--- config.mk ---
export PLATFORM = asap7
export DESIGN_NAME = rename_reg_file
export DESIGN_NICKNAME = d
export VERILOG_FILES = /design/src/rtl/rename_reg_file_pkg.sv /design/src/rtl/reg_src_lookup.sv /design/src/rtl/rename_reg_file.sv
export SDC_FILE = /design/constraint.sdc
export NUM_CORES = 2
export LEC_CHECK = 0
export BUFFER_PORTS_ARGS = -buffer_cell BUFx2_ASAP7_75t_R
export CORE_UTILIZATION = 35
export CORNER = WC
export CTS_BUF_LIST = BUFx8_ASAP7_75t_R
export CTS_CLUSTER_SIZE = 12
export DETAILED_ROUTE_END_ITERATION = 6
export PLACE_DENSITY = 0.6
export SLEW_MARGIN = 20
export SYNTH_ARGS = -nofsm -noshare
export SYNTH_HDL_FRONTEND = slang
export SYNTH_SLANG_ARGS = --single-unit
--- constraint.sdc ---
# times in ps, capacitances in fF
create_clock -name clk_in -period 1820 [get_ports clk_in]
set_clock_uncertainty 20 [all_clocks]
set_input_delay 273 -clock clk_in [delete_from_list [all_inputs] [get_ports clk_in]]
set_output_delay 273 -clock clk_in [all_outputs]
set_load 2 [all_outputs]
--- src/rtl/rename_reg_file_pkg.sv ---
// Shared widths and rename-state types for the architectural register file
// and its per-source lookup logic.
package rename_reg_file_pkg;

    localparam int REG_NUM_BIT   = 5;
    localparam int ROB_WIDTH_BIT = 5;
    localparam int NUM_REGS      = 1 << REG_NUM_BIT;

    typedef logic [REG_NUM_BIT-1:0]   reg_id_t;
    typedef logic [ROB_WIDTH_BIT-1:0] rob_id_t;

    // Rename state of one architectural register.
    typedef struct packed {
        logic    busy;
        rob_id_t tag;
    } rename_t;

endpackage

--- src/rtl/reg_src_lookup.sv ---
// Priority lookup for one decoder source: x0, then commit bypass,
// then the in-flight ROB entry, then the committed register value.
module reg_src_lookup
    import rename_reg_file_pkg::*;
(
    input  logic [REG_NUM_BIT-1:0]   rs_id,
    input  logic                     busy,
    input  logic [ROB_WIDTH_BIT-1:0] tag,
    input  logic [31:0]              value,
    input  logic [REG_NUM_BIT-1:0]   commit_reg_id,
    input  logic [ROB_WIDTH_BIT-1:0] commit_rob_id,
    input  logic [31:0]              commit_val,
    input  logic                     rob_ready,
    input  logic [31:0]              rob_val,
    output logic                     ready,
    output logic [31:0]              val,
    output logic [ROB_WIDTH_BIT-1:0] dep,
    output logic [ROB_WIDTH_BIT-1:0] rob_id
);

    always_comb begin
        // NOTE: every output gets a default before any branch so no path
        // leaves a variable unassigned and infers a latch.
        ready  = 1'b1;
        val    = value;
        dep    = '0;
        rob_id = '0;
        if (rs_id == '0) begin
            val = '0;
        end else if (busy) begin
            dep    = tag;
            rob_id = tag;
            if (commit_reg_id == rs_id && commit_rob_id == tag) begin
                val = commit_val;
            end else begin
                ready = rob_ready;
                val   = rob_val;
            end
        end
    end

endmodule

--- src/rtl/rename_reg_file.sv ---
// Architectural register file with rename tags: commits from the ROB head,
// renames from the ROB tail, flush on mispredict, two combinational lookups.
module rename_reg_file
    import rename_reg_file_pkg::*;
(
    input  logic                     clk_in,
    input  logic                     rst_n_in,
    input  logic                     rdy_in,
    input  logic                     clear_in,
    input  logic [REG_NUM_BIT-1:0]   commit_reg_id,
    input  logic [31:0]              commit_val,
    input  logic [ROB_WIDTH_BIT-1:0] commit_rob_id,
    input  logic [REG_NUM_BIT-1:0]   new_reg_id,
    input  logic [ROB_WIDTH_BIT-1:0] new_rob_id,
    input  logic [REG_NUM_BIT-1:0]   rs1_id,
    input  logic [REG_NUM_BIT-1:0]   rs2_id,
    output logic                     rs1_ready,
    output logic                     rs2_ready,
    output logic [31:0]              rs1_val,
    output logic [31:0]              rs2_val,
    output logic [ROB_WIDTH_BIT-1:0] rs1_dep,
    output logic [ROB_WIDTH_BIT-1:0] rs2_dep,
    output logic [ROB_WIDTH_BIT-1:0] rob_rs1_id,
    output logic [ROB_WIDTH_BIT-1:0] rob_rs2_id,
    input  logic                     rob_rs1_ready,
    input  logic                     rob_rs2_ready,
    input  logic [31:0]              rob_rs1_val,
    input  logic [31:0]              rob_rs2_val
);

    // Entry 0 is reset to zero and never loaded, so x0 reads as a constant.
    logic [31:0] value_q  [NUM_REGS];
    rename_t     rename_q [NUM_REGS];

    logic commit_en;
    logic rename_en;
    logic commit_retires;

    assign commit_en      = (commit_reg_id != '0);
    assign rename_en      = (new_reg_id != '0);
    assign commit_retires = commit_en && rename_q[commit_reg_id].busy
                            && (rename_q[commit_reg_id].tag == commit_rob_id);

    always_ff @(posedge clk_in or negedge rst_n_in) begin
        if (!rst_n_in) begin
            // NOTE: this array is architectural state that must read as zero
            // after reset, so unlike a plain RAM every entry is reset here.
            for (int r = 0; r < NUM_REGS; r++) begin
                value_q[r]  <= '0;
                rename_q[r] <= '0;
            end
        end else if (rdy_in) begin
            if (commit_en) begin
                value_q[commit_reg_id] <= commit_val;
            end
            if (clear_in) begin
                for (int r = 0; r < NUM_REGS; r++) begin
                    rename_q[r] <= '0;
                end
            end else begin
                if (commit_retires) begin
                    rename_q[commit_reg_id].busy <= 1'b0;
                end
                // NOTE: non-blocking updates to the same element resolve to the
                // last one written, so a same-register rename beats the retire.
                if (rename_en) begin
                    rename_q[new_reg_id].busy <= 1'b1;
                    rename_q[new_reg_id].tag  <= new_rob_id;
                end
            end
        end
    end

    reg_src_lookup u_rs1 (
        .rs_id         (rs1_id),
        .busy          (rename_q[rs1_id].busy),
        .tag           (rename_q[rs1_id].tag),
        .value         (value_q[rs1_id]),
        .commit_reg_id (commit_reg_id),
        .commit_rob_id (commit_rob_id),
        .commit_val    (commit_val),
        .rob_ready     (rob_rs1_ready),
        .rob_val       (rob_rs1_val),
        .ready         (rs1_ready),
        .val           (rs1_val),
        .dep           (rs1_dep),
        .rob_id        (rob_rs1_id)
    );

    reg_src_lookup u_rs2 (
        .rs_id         (rs2_id),
        .busy          (rename_q[rs2_id].busy),
        .tag           (rename_q[rs2_id].tag),
        .value         (value_q[rs2_id]),
        .commit_reg_id (commit_reg_id),
        .commit_rob_id (commit_rob_id),
        .commit_val    (commit_val),
        .rob_ready     (rob_rs2_ready),
        .rob_val       (rob_rs2_val),
        .ready         (rs2_ready),
        .val           (rs2_val),
        .dep           (rs2_dep),
        .rob_id        (rob_rs2_id)
    );

endmodule

== Yosys cells after proc, flatten, opt, wreduce, memory -nomap -nowiden ==
Cells that the tools add are included.
Widths: inputs -> output; s select.

* Output and inout bits: 86
* Word-level logic and storage cells: 170
* ROM bits: 0
* Flip-flop bits (word level): 1216
* Bits of input ports: 132
* Bits in writable memories: 0
* Bits in latches: 0
* Memories: 0

* Multiply operators: 0
* Eq/ne operators: 5
* Add/sub/neg operators: 0
* Shifts and indexed selects: 0
* Reductions and logical operators: 11
* Multiplexer cells: 48
* Order comparisons: 6
* Bitwise operators: 4
* Div/mod/pow operators: 0

{| class="wikitable"
|+ Operators by type and width
! operator !! number
|-
| $bwmux 1024 || 1
|-
| $mux 192 || 5
|-
| $bwmux 192 || 3
|-
| $mux 32 || 11
|-
| $bmux 32 s5 || 2
|-
| $demux 32 s5 || 1
|-
| $bmux 6 s5 || 3
|-
| $demux 6 s5 || 3
|-
| $mux 6 || 8
|-
| $eq 5x5->1 || 5
|-
| $mux 5 || 5
|-
| $ge 6x6->1 const B || 4
|-
| $not 5->6 || 4
|-
| $lt 6x1->1 const B || 2
|-
| $logic_not 5->1 || 2
|-
| $reduce_bool 5->1 || 2
|-
| $logic_and 1x1->1 || 6
|-
| $mux 1 || 6
|-
| $reduce_and 2->1 || 1
|}

== Logic depth before layout (Yosys ltp) ==
* Depth after elaboration: 13
* Gate-level depth with buffers: 15
* Depth with buffers taken out: 9

== Cells and area by module ==
A second synthesis with hierarchy kept.

* Cells, all modules: 9482
* Area, all modules: 1200.473 um^2

{| class="wikitable"
|+ By module, submodules not included
! module !! instances !! cells each !! area each (um^2)
|-
| rename_reg_file || 1 || 9088 || 1143.145
|-
| reg_src_lookup || 2 || 197 || 28.664
|}

== Worst setup path after synthesis ==
OpenSTA, ideal clock, no wires.

* Path kind: in2out
* Start point: in rs2_id[0]
* End point: out rs2_val[13]
* Setup slack: 700.6 ps
* Stages: 14
* Arrival: 826.4 ps
* Path buffers: 5
* Path through: BUFx3 BUFx6f BUFx3 AND2x2 AO21x1 AOI221x1 AOI221x1 AO21x1 AO22x1 OR4x1 BUFx3 OA21x2 OA211x2 BUFx3

* Word-level cells in the longest chain between the ends: 9
* Elaborated cells on any way between the ends: 14
* Those cells by class: eq/ne: 2; mux: 9; bitwise: 1; reduce/logical: 2

{| class="wikitable"
|+ Ends and longest elaborated chain
! item !! RTL line !! RTL
|-
| start, declared || rename_reg_file.sv:16 || <nowiki>input logic [REG_NUM_BIT-1:0] rs2_id,</nowiki>
|-
| $not 5->6 (not written as such) || rename_reg_file.sv:92, rename_reg_file.sv:93, rename_reg_file.sv:94 ||
|-
| $bmux 6 s5 || rename_reg_file.sv:92, rename_reg_file.sv:93 ||
|-
| $mux 6 (not written as such) (2 in a row) || rename_reg_file.sv:93 || <nowiki>.tag (rename_q[rs2_id].tag),</nowiki>
|-
| $eq 5x5->1 || reg_src_lookup.sv:33 || <nowiki>if (commit_reg_id == rs_id && commit_rob_id == tag) begin</nowiki>
|-
| $logic_and 1x1->1 || reg_src_lookup.sv:33 ||
|-
| $mux 32 || reg_src_lookup.sv:33 ||
|-
| $mux 32 || reg_src_lookup.sv:30 || <nowiki>end else if (busy) begin</nowiki>
|-
| $mux 32 (*) || reg_src_lookup.sv:28 || <nowiki>if (rs_id == '0) begin</nowiki>
|-
| end, declared || rename_reg_file.sv:20 || <nowiki>output logic [31:0] rs2_val,</nowiki>
|}

Every way passes the cells marked *; elsewhere a longest branch is shown, timed or not. The select of a mux whose other input is x is not followed.

== Final worst setup path ==
* Start point: in rs1_id[0]
* End point: out rs1_val[21]

* Word-level cells in the longest chain between the ends: 9
* Elaborated cells on any way between the ends: 14
* Those cells by class: eq/ne: 2; mux: 9; bitwise: 1; reduce/logical: 2

{| class="wikitable"
|+ Ends and longest elaborated chain
! item !! RTL line !! RTL
|-
| start, declared || rename_reg_file.sv:15 || <nowiki>input logic [REG_NUM_BIT-1:0] rs1_id,</nowiki>
|-
| $not 5->6 (not written as such) || rename_reg_file.sv:76, rename_reg_file.sv:77, rename_reg_file.sv:78 ||
|-
| $bmux 6 s5 || rename_reg_file.sv:76, rename_reg_file.sv:77 ||
|-
| $mux 6 (not written as such) (2 in a row) || rename_reg_file.sv:77 || <nowiki>.tag (rename_q[rs1_id].tag),</nowiki>
|-
| $eq 5x5->1 || reg_src_lookup.sv:33 ||
|-
| $logic_and 1x1->1 || reg_src_lookup.sv:33 ||
|-
| $mux 32 || reg_src_lookup.sv:33 ||
|-
| $mux 32 || reg_src_lookup.sv:30 ||
|-
| $mux 32 (*) || reg_src_lookup.sv:28 ||
|-
| end, declared || rename_reg_file.sv:19 || <nowiki>output logic [31:0] rs1_val,</nowiki>
|}

Marked as above.

==> metrics.txt <==
status=completed; CTS tree=done; Worst EP required=1527 ps; WP data arrival=between 1000 and 1500 ps; clock network power share=a little over a quarter; leading area contributor after synthesis=DFFASRHQNx1; Worst-Skew Late Latency=between 150 and 200 ps; Synth top area share=37.8%; synthesized cell area=between 0.001 and 0.0015 sq mm; DR WL M4=roughly 6.8 mm; synth warn=1; worst path cell trace=BUFx8 > BUFx5 > BUFx5 > BUFx6f > BUFx3 > NAND2x1 > OA211x2 > OR3x1 > AO21x1 > AOI21x1 > OAI21x1 > AND3x2 > BUFx2; RSZ-0062 raised after global routing=no; internal power=about 1.3 mW; first-pass GRT wire length=55.1 mm; router iterations before antenna repair=7; Layout Cells excl Fill=between 10k and 15k; clock root buffer=BUFx8; die height=~60 um; Max VDD drop=between 0.0006 and 0.0007 V; P_sw=around 0.67 mW; Syn Inst Count=around 9.4k; worst slew pin tran=287 ps; Initial Util=roughly a third; CP max-delay cell=BUFx5; WL M3=about 18 mm; diode count=0; Place WS=approximately 330 ps; sw frac=~33%; Design Power=about 2.0 mW; setup slack, reg-to-reg=between 1000 and 1500 ps; LEAKAGE=11,500 nW; vias=about 100k; final net count=slightly above 10k; CP peak stage delay=roughly 130 ps; clock buffer depth=4; Reg clk slew, reported paths=~23 ps; wire per inst=3.62 um; flip-flop and latch count after synthesis=between 1k and 1.5k; GR Overflow Total=0; WS Path Type=in2out; Chip Width=between 60 and 70 um; CP max FO=between 80 and 90; Syn Area/Cell=between 0.1 and 0.15 sq um; Sequential Power Share=just over 40%; Routed WL=just under 40 mm; Netlist cell types=40; num rows=between 200 and 250; fin. max-slew vios=0; PwrDens=~1600 mW/mm^2; GRT Resource Usage Total=12.6%; routability cong.=approximately 0.6; dpl cells=between 10k and 15k; post-cts hold buffer count=0; final worst setup slack=about 260 ps; Final period util=between 80 and 90%; maxcap violations=0; PostCTS Resize Cnt=0; Slew headroom=approximately a tenth; top cells by area, synth=DFFASRHQNx1 38%, OA211x2 12%, AO21x1 9.4%; remaining antenna violation count=0; setup_tns=0 ps; largest net degree at the start of global routing=97; final core occ=a little under two fifths; drt drc=0; drt first-iter violations=~3.4k; share of cells above drive strength 1=23.5%; Layout area overhead=7.25%; I/O Buffers=about 220; hpwl dp=24.1 mm; H-tree depth=4; most common cell type on the critical path=BUFx5; crit end category=primary output; final hold viol count=0; setup bufs post-CTS=0; crit path time final=around 1600 ps; vias in the first global route=82.0k; Core Area=approximately 0.0034 sq mm; min-delay worst type=reg2reg; CP Launch Type=primary input; Sink Count=~1.2k; combinational power share=between 30 and 40%; final setup vio count=0; Peak Freq=roughly 640 MHz; register area share after synthesis=37.8%; CTS Buf Count=between 150 and 200; M2 Routed Length=roughly 14 mm; die area=approximately 0.0036 sq mm; Vias/cell=between 8 and 9; # IOs=between 200 and 250
-- layout make-up --
class	instances	area [sq um]
Tap cell	644	18.8
Fill cell	16029	2090
Clock inverter	70	3.43
Inverter	686	30.5
Clock buffer	199	34.8
Timing Repair Buffer	487	51.7
Tie cell	1179	51.6
Sequential cell	1179	447
Multi-Input combinational cell	6518	631
-- per-stage QoR --
step / hold WS [ps] / area [sq um]
after floorplan: 64.2 / 1230
after global placement: 68.7 / 1220
after detailed placement: 67.4 / 1220
after CTS: 62.0 / 1260
after global routing: 63.8 / 1270
final: 68.2 / 1270
-- power groups by stage --
stage | clock network [mW] | registers, mW | logic, mW
CTS | 0.528 | 0.836 | 0.643
global route | 0.553 | 0.845 | 0.686
global placement | 0 | 0.843 | 0.633
finish | 0.526 | 0.837 | 0.659
detailed placement | 0 | 0.844 | 0.641
floorplan | 0 | 0.830 | 0.553
-- sequential cells by signal, summed over array words and instances, names as in the netlist --
signal	cells
value_q	992
rename_q	187
-- critical path: cells and delay by family --
kind | cells | cell delay [ps]
AOI/OAI and AO/OA | 4 | 149
buffers and inverters | 6 | 563
and+or+nand+nor | 3 | 104
-- routing by layer --
layer	part of all wire [%]	global-route usage [%]
M2	34	30.0
M7	0.025	0.0273
M6	0.11	0.0508
M3	46	24.4
M5	2.6	2.21
M4	17	5.28
-- synth_stat cells (all sizes together) --
master,count
OA211,1185
INV,686
AOI22,30
OA21,257
AND5,11
AO221,47
OR2,45
AOI211,9
OA222,1
AOI221,16
OR5,4
AO22,6
NAND3,3
AND2,165
OR4,22
OR3,653
AO32,59
AO21,1266
NOR3,1
AOI21,24
XNOR2,17
AO33,2
NAND2,1181
AND4,36
AND3,199
AO211,7
OAI22,37
OA22,7
OA31,3
BUF,1000
TIEHI,1
AO31,1
DFFASRHQN,1179
OAI21,162
NOR2,1062
-- cell families (layout without fill, tap and decap cells) --
| family | Yosys count | in the layout | synth area share [%] |
|---|---|---|---|
| and+or+nand+nor | 3382 | 3382 | 25.2 |
| AOI/OAI and AO/OA | 3119 | 3119 | 27.9 |
| buffers and inverters | 1686 | 1442 | 8.88 |
| DFF | 1179 | 1179 | 37.8 |
| xor gates and xnor gates | 17 | 17 | 0.231 |
| other | 1 | 1179 | 0.00370 |
-- cells in the final DEF (no fill, tap or decap), drive strengths merged, types with 4 or more instances in the layout --
| master | Yosys | layout |
|---|---|---|
| AO21 | 1266 | 1266 |
| OA211 | 1185 | 1185 |
| NAND2 | 1181 | 1181 |
| DFFASRHQN | 1179 | 1179 |
| TIEHI | 1 | 1179 |
| NOR2 | 1062 | 1062 |
| INV | 686 | 756 |
| BUF | 1000 | 686 |
| OR3 | 653 | 653 |
| OA21 | 257 | 257 |
| AND3 | 199 | 199 |
| AND2 | 165 | 165 |
| OAI21 | 162 | 162 |
| AO32 | 59 | 59 |
| AO221 | 47 | 47 |
| OR2 | 45 | 45 |
| OAI22 | 37 | 37 |
| AND4 | 36 | 36 |
| AOI22 | 30 | 30 |
| AOI21 | 24 | 24 |
| OR4 | 22 | 22 |
| XNOR2 | 17 | 17 |
| AOI221 | 16 | 16 |
| AND5 | 11 | 11 |
| AOI211 | 9 | 9 |
| OA22 | 7 | 7 |
| AO211 | 7 | 7 |
| AO22 | 6 | 6 |
| OR5 | 4 | 4 |
-- final timing paths --
check	startpoint	endpoint	cells past startpoint
worst max-delay path	rs1_id[0]	rs1_val[21]	13
worst min-delay path	rename_q[191]$_DFFE_PN0P_	rename_q[191]$_DFFE_PN0P_	1
worst max register to register	rename_q[37]$_DFFE_PN0P_	rename_q[35]$_DFFE_PN0P_	10
worst min register to register	rename_q[191]$_DFFE_PN0P_	rename_q[191]$_DFFE_PN0P_	1
max in group asynchronous	rst_n_in	value_q[91]$_DFFE_PN0P_	6
min in group asynchronous	rst_n_in	rename_q[36]$_DFFE_PN0P_	1
Power figures use the tool's default switching activity.
